File: src/rtl/led_pattern_sequencer_if.sv
// Control and display signals of the LED pattern sequencer.
// master drives the controls, slave (the sequencer) drives the lights.
interface led_pattern_sequencer_if #(
   parameter int RED_W   = 10,
   parameter int GREEN_W = 8
);
   logic               en;
   logic               step;
   logic [1:0]         mode;
   logic [1:0]         speed;
   logic [RED_W-1:0]   red_lights;
   logic [GREEN_W-1:0] green_lights;
   logic               tick;
   logic [1:0]         cur_mode;

   modport master (
      output en, step, mode, speed,
      input  red_lights, green_lights, tick, cur_mode
   );

   modport slave (
      input  en, step, mode, speed,
      output red_lights, green_lights, tick, cur_mode
   );
endinterface

File: src/rtl/led_pattern_sequencer.sv
// Timed LED pattern generator (ALT/CHASE/BOUNCE/BLINK) with free-run divider or manual step.
// Latency: all outputs registered, new pattern and tick appear on the advancing edge; no backpressure.
module led_pattern_sequencer #(
   parameter int DIV     = 10000000,
   parameter int RED_W   = 10,
   parameter int GREEN_W = 8
) (
   input  logic                    clk,
   input  logic                    rst_n,
   led_pattern_sequencer_if.slave  bus
);

   typedef enum logic [1:0] {
      MODE_ALT    = 2'b00,
      MODE_CHASE  = 2'b01,
      MODE_BOUNCE = 2'b10,
      MODE_BLINK  = 2'b11
   } mode_e;

   typedef enum logic {
      DIR_DOWN = 1'b0,
      DIR_UP   = 1'b1
   } dir_e;

   // Largest period is DIV << 3; four extra bits cover it including the equality case.
   localparam int CNT_W = $clog2(DIV) + 4;

   localparam logic [2*RED_W-1:0]   RED_REP = {RED_W{2'b10}};
   localparam logic [2*GREEN_W-1:0] GRN_REP = {GREEN_W{2'b10}};
   localparam logic [RED_W-1:0]     RED_ALT = RED_REP[2*RED_W-1 -: RED_W];
   localparam logic [GREEN_W-1:0]   GRN_ALT = GRN_REP[2*GREEN_W-1 -: GREEN_W];
   localparam logic [RED_W-1:0]     RED_MSB = {1'b1, {(RED_W-1){1'b0}}};

   logic [CNT_W-1:0]   cnt_q,      cnt_d;
   logic               step_q,     step_d;
   logic               tick_q,     tick_d;
   logic [RED_W-1:0]   red_q,      red_d;
   logic [GREEN_W-1:0] green_q,    green_d;
   logic [GREEN_W-1:0] step_cnt_q, step_cnt_d;
   mode_e              mode_q,     mode_d;
   dir_e               dir_q,      dir_d;

   logic [CNT_W-1:0]   period;
   logic               adv;
   mode_e              req_mode;

   always_ff @(posedge clk or negedge rst_n) begin
      if (!rst_n) begin
         cnt_q      <= '0;
         step_q     <= 1'b0;
         tick_q     <= 1'b0;
         red_q      <= RED_ALT;
         green_q    <= GRN_ALT;
         step_cnt_q <= '0;
         mode_q     <= MODE_ALT;
         dir_q      <= DIR_DOWN;
      end else begin
         cnt_q      <= cnt_d;
         step_q     <= step_d;
         tick_q     <= tick_d;
         red_q      <= red_d;
         green_q    <= green_d;
         step_cnt_q <= step_cnt_d;
         mode_q     <= mode_d;
         dir_q      <= dir_d;
      end
   end

   // Divider and manual step edge detect; >= lets a shrinking period fire at once.
   always_comb begin
      period = CNT_W'(DIV) << bus.speed;
      adv    = 1'b0;
      cnt_d  = cnt_q;
      step_d = bus.step;
      if (bus.en) begin
         if (cnt_q >= period - CNT_W'(1)) begin
            cnt_d = '0;
            adv   = 1'b1;
         end else begin
            cnt_d = cnt_q + CNT_W'(1);
         end
      end else begin
         cnt_d = '0;
         adv   = bus.step & ~step_q;
      end
      tick_d = adv;
   end

   always_comb begin
      red_d      = red_q;
      green_d    = green_q;
      step_cnt_d = step_cnt_q;
      mode_d     = mode_q;
      dir_d      = dir_q;
      req_mode   = mode_e'(bus.mode);
      if (adv) begin
         if (req_mode != mode_q) begin
            // A mode switch only loads the new start pattern; it does not also advance.
            mode_d     = req_mode;
            step_cnt_d = '0;
            dir_d      = DIR_DOWN;
            case (req_mode)
               MODE_ALT: begin
                  red_d   = RED_ALT;
                  green_d = GRN_ALT;
               end
               MODE_CHASE, MODE_BOUNCE: begin
                  red_d   = RED_MSB;
                  green_d = '0;
               end
               default: begin
                  red_d   = '1;
                  green_d = '1;
               end
            endcase
         end else begin
            step_cnt_d = step_cnt_q + GREEN_W'(1);
            case (mode_q)
               MODE_CHASE: begin
                  red_d   = {red_q[0], red_q[RED_W-1:1]};
                  green_d = step_cnt_d;
               end
               MODE_BOUNCE: begin
                  // Flip direction as the endpoint is reached so it shows for one tick only.
                  if (dir_q == DIR_DOWN) begin
                     red_d = red_q >> 1;
                     if (red_q[1]) dir_d = DIR_UP;
                  end else begin
                     red_d = red_q << 1;
                     if (red_q[RED_W-2]) dir_d = DIR_DOWN;
                  end
                  green_d = step_cnt_d;
               end
               default: begin
                  red_d   = ~red_q;
                  green_d = ~green_q;
               end
            endcase
         end
      end
   end

   assign bus.red_lights   = red_q;
   assign bus.green_lights = green_q;
   assign bus.tick         = tick_q;
   assign bus.cur_mode     = mode_q;

endmodule

File: src/flat_wrapper.sv
// flat-port wrapper written by rule: the top's interface ports become plain ports
module led_pattern_sequencer_flat 
#(
   parameter int DIV     = 10000000,
   parameter int RED_W   = 10,
   parameter int GREEN_W = 8
)
  (clk, rst_n, bus_en, bus_step, bus_mode, bus_speed, bus_red_lights, bus_green_lights, bus_tick, bus_cur_mode);
  led_pattern_sequencer_if #(.RED_W(RED_W), .GREEN_W(GREEN_W)) bus_i ();
  input  logic clk;
  input  logic rst_n;
  input wire logic [$bits(bus_i.en)-1:0] bus_en;
  input wire logic [$bits(bus_i.step)-1:0] bus_step;
  input wire logic [$bits(bus_i.mode)-1:0] bus_mode;
  input wire logic [$bits(bus_i.speed)-1:0] bus_speed;
  output wire logic [$bits(bus_i.red_lights)-1:0] bus_red_lights;
  output wire logic [$bits(bus_i.green_lights)-1:0] bus_green_lights;
  output wire logic [$bits(bus_i.tick)-1:0] bus_tick;
  output wire logic [$bits(bus_i.cur_mode)-1:0] bus_cur_mode;
  assign bus_i.en = bus_en;
  assign bus_i.step = bus_step;
  assign bus_i.mode = bus_mode;
  assign bus_i.speed = bus_speed;
  assign bus_red_lights = bus_i.red_lights;
  assign bus_green_lights = bus_i.green_lights;
  assign bus_tick = bus_i.tick;
  assign bus_cur_mode = bus_i.cur_mode;
  led_pattern_sequencer #(.DIV(DIV), .RED_W(RED_W), .GREEN_W(GREEN_W)) u_core (.clk(clk), .rst_n(rst_n), .bus(bus_i));
endmodule
File: config.mk
export PLATFORM = asap7
export DESIGN_NAME = led_pattern_sequencer_flat
export DESIGN_NICKNAME = d
export VERILOG_FILES = /design/src/rtl/led_pattern_sequencer_if.sv /design/src/rtl/led_pattern_sequencer.sv /design/src/flat_wrapper.sv
export SDC_FILE = /design/constraint.sdc
export NUM_CORES = 1
export LEC_CHECK = 0
export BUFFER_PORTS_ARGS = -buffer_cell BUFx2_ASAP7_75t_R
export CORE_MARGIN = 1.5
export CORE_UTILIZATION = 62
export CORNER = BC
export CTS_BUF_LIST = BUFx16f_ASAP7_75t_R
export CTS_CLUSTER_SIZE = 24
export DETAILED_ROUTE_END_ITERATION = 10
export HOLD_SLACK_MARGIN = 3.0
export PLACE_DENSITY = 0.83
export SYNTH_ARGS = -nofsm -noshare
export SYNTH_HDL_FRONTEND = slang
export SYNTH_SLANG_ARGS = --single-unit
File: constraint.sdc
# times in ps, capacitances in fF
create_clock -name clk -period 365 [get_ports clk]
set_clock_uncertainty 10 [all_clocks]
set_input_delay 73 -clock clk [delete_from_list [all_inputs] [get_ports clk]]
set_output_delay 73 -clock clk [all_outputs]
set_load 5 [all_outputs]
==> run metrics, run 1 <==
flops & latches, synth=58; CTS max path bufs=2; sequential-to-total area share from yosys stat=0.3485; root buf cell=BUFx16f; final net count=547; Max-cap violations=0; drt via density=7.810; top post-synthesis cells by count=DFFASRHQNx1 (58), AO21x1 (53), INVx1 (45); first-pass GRT wire length=2028 um; CP cell instances=OR5x2 > OR3x1 > OR3x1 > OR5x1 > OR3x2 > OAI21x1 > AND3x2; Detail Route Antenna Nets=0; most frequent cell after synthesis=DFFASRHQNx1; non-filler cells, final=616; CP endpoint kind=flop; cell family with most CP delay=simple AND/OR/NAND/NOR gates; CTS Sinks=58; final hold slack=27.64 ps; die width=13.09 um; Worst Path Required=376 ps; CTS buffer count=9; hold crit path type=primary input to flop; Buf/Inv on CP=0; Starting Density=0.6462; 1st-pass router iterations=4; area grow syn2layout=12.22%; Rows=36; DP Cell Count=600; crit path time final=322.9 ps; Post-DP Area=67.36 sq um; Avg Cell Area, Syn=0.1331 sq um; Async S/R FF share, synth=1.000; Die ar.=171.3 sq um; pwr/cell area=11810 mW/mm^2; synth unique cells=39; Synth top area share=0.3485; H-tree depth=3; largest net degree at the start of global routing=37; P_leak=36.47 nW; gr usage total=0.08983; Worst-Skew Late Latency=38 ps; Worst-path clk slew=10 ps; worst vdd ir=0.005665 V; startpoint class of the critical path=flop; detailed-route via count=4811; RSZ-0062 raised after global routing=no; # IOs=29; vias in the first global route=4311; post-DP HPWL=882.4 um; Tcrit/Tclk final=0.8846; pre-CTS setup slack=27.61 ps; CP peak stage delay=53 ps; post-CTS setup buffers=0; CTS tree=built; Gate Count Post-Synth=474; relative slew slack=0.5700; status=complete, no violations; Yosys warnings=1; CP dominant cell by count=OR3x1; DRC violations left=0; antenna diode count=0; post-layout util=0.7252; Port-buffer cells=28; hold buffers post-CTS=0; GR Overflow Total=0; most area-hungry cell type in the Yosys netlist=DFFASRHQNx1; Least-Margin Pin Slew=137.6 ps; Final Hold Viols=0; routed len/inst=2.036 um; share of post-route cells with drive strength above 1=0.2813; initial DRC count=143; Fillers=509; Setup Viol. Count Final=0; crit-path max FO=8; Setup WS post-layout=42.11 ps; Slew Viols, Final=0; Routability Congestion=0.5638; Post-Route WL=1254 um; Max Freq=3097 MHz; Slowest cell on crit path=DFFASRHQNx1; core area=97.63 sq um; Final Power=0.8360 mW; Die Y=13.09 um; Area contributors post-synth=DFFASRHQNx1 (35%), AO21x1 (7.3%), OAI21x1 (5.0%); WP data arrival=333 ps; prevailing post-synth register cell=DFFASRHQNx1; mapped cell area=63.09 sq um; Fin Setup TNS=0 ps; Setup CP Type=flop to flop; # resized after CTS=0; post-route cell area=70.80 sq um
-- final timing paths --
| check | slack [ps] | startpoint | cells past startpoint | to |
|---|---|---|---|---|
| max | 42 | u_core.cnt_q[0] | 7 | u_core.cnt_q[26] |
| min | 28 | bus_step | 1 | u_core.step_q |
| max reg2reg | 42 | u_core.cnt_q[0] | 7 | u_core.cnt_q[26] |
| min reg2reg | 34 | u_core.step_cnt_q[3] | 1 | u_core.step_cnt_q[3] |
| max in group asynchronous | 219 | rst_n | 2 | u_core.cnt_q[18] |
| min in group asynchronous | 45 | rst_n | 1 | u_core.bus.green_lights[4] |
-- area by class of cell --
class	instances	area, sq um	area share
multi-input cells	331	36.09	0.5097
flip-flops and latches	58	21.99	0.3105
clock buffers	9	2.887	0.04077
repair buffers	34	2.566	0.03624
tie cells	58	2.537	0.03583
well taps	72	2.100	0.02965
inverters	47	2.085	0.02945
clock inverters	7	0.5540	0.007825
-- cell usage in the layout, fill, tap and decap left out, types with 19 or more instances in the layout --
master	instances
DFFASRHQNx1	58
TIEHIx1	58
AO21x1	53
INVx1	45
OR3x1	30
BUFx2	28
OAI21x1	27
AND3x1	25
NAND2x1	23
OA21x2	20
OA211x2	19
-- state kept, by name, indices dropped and copies added (netlist names) --
name,count
u_core.bus.green_lights,8
u_core.step_cnt_q,8
u_core.cnt_q,27
u_core.bus.red_lights,10
u_core.step_q,1
u_core.bus.tick,1
u_core.bus.cur_mode,2
u_core.dir_q,1
-- cell families after synthesis --
family / count (synthesis) / synth area share
buffers and inverters: 84 / 0.07881
other: 1 / 0.0006933
flip-flops: 58 / 0.3485
XOR/XNOR: 19 / 0.04853
adder cells (fa/ha/maj): 1 / 0.002080
AND/OR/NAND/NOR: 141 / 0.2048
AO/OA/AOI/OAI: 170 / 0.3166
-- report_power, final --
| part | internal [mW] | switching [mW] |
|---|---|---|
| Combinational | 0.105 | 0.139 |
| Sequential | 0.198 | 0.0322 |
| Clock | 0.233 | 0.128 |
-- metal layers --
metal  routed length, um  share of wire  vias to the layer above  global-route usage
M5                    24          0.019                        0             0.01818
M1                     -              -                     1795                   -
M6                     0              0                        0                   0
M4                   120          0.096                       26             0.02264
M2                   431           0.34                     2682              0.1987
M7                     0              0                        -                   0
M3                   677           0.54                      308              0.1948
No activity file was read; power rests on OpenSTA's default activity.
==> run 2: changes to the inputs <==
--- a/config.mk
+++ b/config.mk
@@ -5,6 +5,7 @@
 export SDC_FILE = /design/constraint.sdc
 export NUM_CORES = 1
 export LEC_CHECK = 0
+export ABC_AREA = 1
 export BUFFER_PORTS_ARGS = -buffer_cell BUFx2_ASAP7_75t_R
 export CORE_MARGIN = 1.5
 export CORE_UTILIZATION = 62
==> run 2 against run 1 <==
Net effect:
- routed wire length decreased by 7.9%
- power rose by 1.6%
- utilization rose by 0.81 points
- setup slack gained 7.5 ps
- design area grew 5.6%
- area after synthesis up 3.4%
- largest cell class unchanged
==> run metrics, run 2 <==
largest net degree at the start of global routing=40; H-tree depth=3; Setup Viol. Count Final=0; Final Hold Viols=0; Post-Route WL=1155 um; crit path launch=bus_speed[1]; hold crit path type=primary input to flop; post-DP HPWL=891.4 um; pwr/cell area=11360 mW/mm^2; DRC violations left=0; hold depth=1; Multi-input gate area=37.82 sq um; routed len/inst=1.719 um; Max-cap violations=0; Port-buffer cells=28; crit-path max FO=22; startpoint class of the critical path=primary input; Avg Cell Area, Syn=0.1299 sq um; top post-synthesis cells by count=INVx1 (75), NOR2x1 (61), DFFASRHQNx1 (58); Die ar.=175.7 sq um; hold path endpoint=u_core.step_q; CTS buffer count=9; most area-hungry cell type in the Yosys netlist=DFFASRHQNx1; Tcrit/Tclk final=0.8642; Yosys warnings=1; most common cell after layout, fill and taps aside=INVx1; Reg2Reg Depth=9; Slew Viols, Final=0; Max Freq=3170 MHz; Detail Route Antenna Nets=0; detailed-route via count=4463; R2R Path Start=u_core.bus.cur_mode[0]; core area=102.0 sq um; WP data arrival=334 ps; Worst-path clk slew=8 ps; hold buffers post-CTS=0; Area contributors post-synth=DFFASRHQNx1 (34%), OAI21x1 (9.1%), NOR2x1 (8.2%); RSZ-0062 raised after global routing=no; initial DRC count=103; 1st-pass router iterations=3; area grow syn2layout=14.62%; root buf cell=BUFx16f; most frequent cell after synthesis=INVx1; sequential cell area=21.99 sq um; antenna diode count=0; mapped cell area=65.23 sq um; CTS Sinks=58; FF-to-FF setup slack=61 ps; Routability Congestion=0.5718; CTS max path bufs=2; max reg flops=27; Fillers=539; Worst-Skew Late Latency=37 ps; Worst Path Required=383 ps; gr usage total=0.08207; CP endpoint kind=flop; post-CTS setup buffers=0; Die Y=13.26 um; Synth top area share=0.3371; # IOs=29; sequential-to-total area share from yosys stat=0.3371; CTS tree=built; Rows=37; drt via density=6.641; # resized after CTS=0; Gate Count Post-Synth=502; worst vdd ir=0.006250 V; Starting Density=0.6398; vias in the first global route=4134; non-filler cells, final=672; Worst Hold Launch=bus_step; Least-Margin Pin Slew=146.1 ps; P_leak=39.61 nW; status=complete, no violations; Worst R2R End=u_core.bus.green_lights[1]; Async S/R FF share, synth=1.000; synth unique cells=34; flops & latches, synth=58; prevailing post-synth register cell=DFFASRHQNx1; relative slew slack=0.5435; first-pass GRT wire length=1935 um; Setup CP Type=primary input to flop; Fin Setup TNS=0 ps; Biggest register=u_core.cnt_q; DP Cell Count=656; die width=13.26 um; crit path time final=315.4 ps; commonest non-fill, non-tap cells in the layout=INVx1 (76), NOR2x1 (61), DFFASRHQNx1 (58), TIEHIx1 (58), OAI21x1 (51); final net count=601; share of post-route cells with drive strength above 1=0.2492; GR Overflow Total=0
-- run 2: worst max-delay path: stages --
cell	delay [ps]
BUFx2	27
NAND2x1	27
XOR2x2	30
NOR2x1	13
INVx2	10
NOR2x1	14
INVx1	15
OAI21x1	9
AOI21x1	15
BUFx3	20
AOI21x1	11
BUFx6f	25
NAND2x1	18
OAI21x1	10
-- run 2: how the worst max path moves through the flow --
stage / endpoint / slack [ps] / cells after the start
global route: u_core.step_cnt_q[7] / 43 / 14
CTS: u_core.dir_q / 56 / 14
detailed placement: u_core.dir_q / 21 / 14
floorplan: u_core.bus.red_lights[9] / 57 / 14
finish: u_core.bus.red_lights[3] / 50 / 14
global placement: u_core.dir_q / 25 / 14
-- run 2: kinds of logic (layout without fill, tap and decap cells) --
| kind of cell | Yosys count | after routing | share of synthesized area |
|---|---|---|---|
| buf+inv | 97 | 136 | 0.08248 |
| flops | 58 | 58 | 0.3371 |
| compound gates | 125 | 125 | 0.2110 |
| xor+xnor | 35 | 35 | 0.08605 |
| fa+ha+maj | 6 | 6 | 0.01207 |
| other cells | 1 | 58 | 0.0006705 |
| simple gates | 180 | 180 | 0.2707 |
-- run 2: final cells by class --
cell class,instances,area share
tap,74,0.02886
sequential,58,0.2941
clock buffer,9,0.03861
tie,58,0.03393
clock inverter,7,0.007410
inverter,79,0.04719
multi-input combinational,346,0.5059
timing repair buffer,41,0.04407
-- run 2: metrics by stage --
| step | hold WS (ps) | power (mW) | instance area, sq um | setup slack [ps] | utilization |
|---|---|---|---|---|---|
| finish | 28.11 | 0.8492 | 74.77 | 49.56 | 0.7333 |
| global route | 25.74 | 0.8737 | 74.77 | 42.72 | 0.7333 |
| CTS | 26.77 | 0.8526 | 74.77 | 55.59 | 0.7333 |
| detailed placement | 28.58 | 0.4926 | 71.33 | 20.57 | 0.6996 |
| global placement | 28.09 | 0.4893 | 71.33 | 24.83 | 0.6996 |
| floorplan | 26.85 | 0.4444 | 67.72 | 56.76 | - |
-- run 2: power by group --
| group | switching (mW) | internal [mW] | leakage [nW] |
|---|---|---|---|
| registers | 0.0223 | 0.193 | 6.09 |
| clock network | 0.126 | 0.233 | 3.33 |
| logic | 0.172 | 0.102 | 30.2 |
-- run 2: layer usage --
layer | global-route usage | wire length [um] | part of all wire | vias to the layer above
M3 | 0.1676 | 591 | 0.51 | 264
M7 | 0 | 0 | 0 | -
M2 | 0.1936 | 425 | 0.37 | 2434
M1 | - | - | - | 1737
M4 | 0.02207 | 123 | 0.11 | 28
M6 | 0 | 0 | 0 | 0
M5 | 0.01580 | 15 | 0.013 | 0
==> run 3: changes to the inputs <==
--- a/config.mk
+++ b/config.mk
@@ -15,6 +15,7 @@
 export DETAILED_ROUTE_END_ITERATION = 10
 export HOLD_SLACK_MARGIN = 3.0
 export PLACE_DENSITY = 0.83
+export RECOVER_POWER = 25
 export SYNTH_ARGS = -nofsm -noshare
 export SYNTH_HDL_FRONTEND = slang
 export SYNTH_SLANG_ARGS = --single-unit
==> constraint.sdc (replaced) <==
# times in ps, capacitances in fF
create_clock -name clk -period 365 [get_ports clk]
set_clock_uncertainty 10 [all_clocks]
set_input_delay 109.5 -clock clk [delete_from_list [all_inputs] [get_ports clk]]
set_output_delay 109.5 -clock clk [all_outputs]
set_load 5 [all_outputs]
==> run 3 against run 2 <==
Net effect:
- via count fell by 0.29%
- setup slack got worse by 14 ps
- combinational power rose by 2%
- maximum frequency fell by 4.2%
- critical path type unchanged
- routed wire length fell by 0.17%
==> run metrics, run 3 (same netlist as run 2, synthesis figures left out) <==
area grow syn2layout=16.00%; RSZ-0062 raised after global routing=no; Worst-Skew Late Latency=37 ps; initial DRC count=76; commonest non-fill, non-tap cells in the layout=INVx1 (75), NOR2x1 (61), DFFASRHQNx1 (58), TIEHIx1 (58), OAI21x1 (51); pwr/cell area=11300 mW/mm^2; DRC violations left=0; Detail Route Antenna Nets=0; M4 WL=109 um; H-tree depth=3; most common cell after layout, fill and taps aside=INVx1; share of post-route cells with drive strength above 1=0.2619; Setup CP Type=primary input to flop; Fillers=529; Reg2Reg Depth=9; largest net degree at the start of global routing=37; crit path time final=329.4 ps; M3 WL=597 um; vias in the first global route=4144; final net count=610; power share of the clock group=0.422; CTS tree=built; CTS buffer count=9; Post-Route WL=1153 um; CTS max path bufs=2; core area=102.0 sq um; drt via density=6.535; 1st-pass router iterations=2; Worst Path Required=374 ps; max reg flops=27; status=complete, no violations; Die Y=13.26 um; switch share=0.3781; Tcrit/Tclk final=0.9025; Fin Setup TNS=0 ps; GR Overflow Total=0; die width=13.26 um; routed length on M2=423 um; first-pass GRT wire length=1930 um; Max Freq=3036 MHz; relative slew slack=0.5180; Worst-path clk slew=9 ps; # IOs=29; Cell Int Power=0.5316 mW; Max-cap violations=0; Setup Viol. Count Final=0; sequential share of power=0.252; worst vdd ir=0.005985 V; # resized after CTS=0; WP data arrival=339 ps; routed len/inst=1.693 um; gr usage total=0.08211; Slew Viols, Final=0; hold depth=1; Least-Margin Pin Slew=154.3 ps; Rows=37; root buf cell=BUFx16f; detailed-route via count=4450; hold buffers post-CTS=0; hold crit path type=flop to flop; antenna diode count=0; DP Cell Count=665; non-filler cells, final=681; Routability Congestion=0.5614; post-DP HPWL=906.4 um; Starting Density=0.6398; post-CTS setup buffers=0; Final Hold Viols=0; power share of the combinational group=0.326; P_leak=40.58 nW; Die ar.=175.7 sq um; Port-buffer cells=28; Psw=0.3232 mW; crit-path max FO=11; CP endpoint kind=flop; startpoint class of the critical path=primary input; Biggest register=u_core.cnt_q; CTS Sinks=58
[run 3: cell types whose count changed in the layout (fill, tap and decap cells not counted), sizes merged]
cell,delta
BUF,+9
[run 3: cell type report]
class	instances	area (sq um)	area share
Clock buffer	9	2.887	0.03815
Tap cell	74	2.158	0.02852
Sequential cell	58	21.99	0.2906
Timing Repair Buffer	50	4.199	0.05549
Inverter	79	3.528	0.04663
Tie cell	58	2.537	0.03353
Multi-Input combinational cell	346	37.82	0.4998
Clock inverter	7	0.5540	0.007322
[run 3: metal layers]
layer / up-vias / share of wire / GRT usage
M7: - / 0 / 0
M6: 0 / 0 / 0
M5: 0 / 0.020 / 0.02016
M4: 29 / 0.095 / 0.01761
M3: 255 / 0.52 / 0.1734
M2: 2411 / 0.37 / 0.1873
M1: 1755 / - / -
[run 3: worst max-delay path: stages]
cell     delay, ps
BUFx2           25
XOR2x2          45
NAND2x1         15
NAND2x1         14
NOR2x1          13
NAND2x2         16
INVx2            9
NAND2x1         11
NOR2x1          11
OAI21x1         16
BUFx6f          21
OAI21x1          9
NAND2x1         12
[run 3: path summary, 6_finish.rpt]
check	from	end	slack (ps)
worst max-delay path	bus_speed[0]	u_core.dir_q	36
worst max register to register	u_core.bus.cur_mode[0]	u_core.bus.green_lights[1]	67
min in group asynchronous	rst_n	u_core.bus.tick	77
worst min-delay path	u_core.step_cnt_q[5]	u_core.step_cnt_q[5]	29
max in group asynchronous	rst_n	u_core.cnt_q[23]	176
worst min register to register	u_core.step_cnt_q[5]	u_core.step_cnt_q[5]	29
[run 3: metrics by stage]
step	total power, mW	util	setup slack [ps]	hold slack [ps]	cell area, sq um
2_1_floorplan	0.4444	-	20.26	26.85	67.72
3_3_place_gp	0.4936	0.7084	7.884	27.88	72.23
3_5_place_dp	0.4975	0.7084	5.374	28.34	72.23
4_1_cts	0.8568	0.7422	39.73	28.58	75.67
5_1_grt	0.8771	0.7422	26.31	29.43	75.67
6_report	0.8548	0.7422	35.59	28.64	75.67
[run 3: power by group through the flow]
stage	Combinational, mW	Sequential [mW]	Clock [mW]
after global placement	0.276	0.218	0
final	0.279	0.216	0.360
after global routing	0.291	0.217	0.369
after CTS	0.280	0.216	0.361
after detailed placement	0.279	0.218	0
after floorplan	0.229	0.215	0
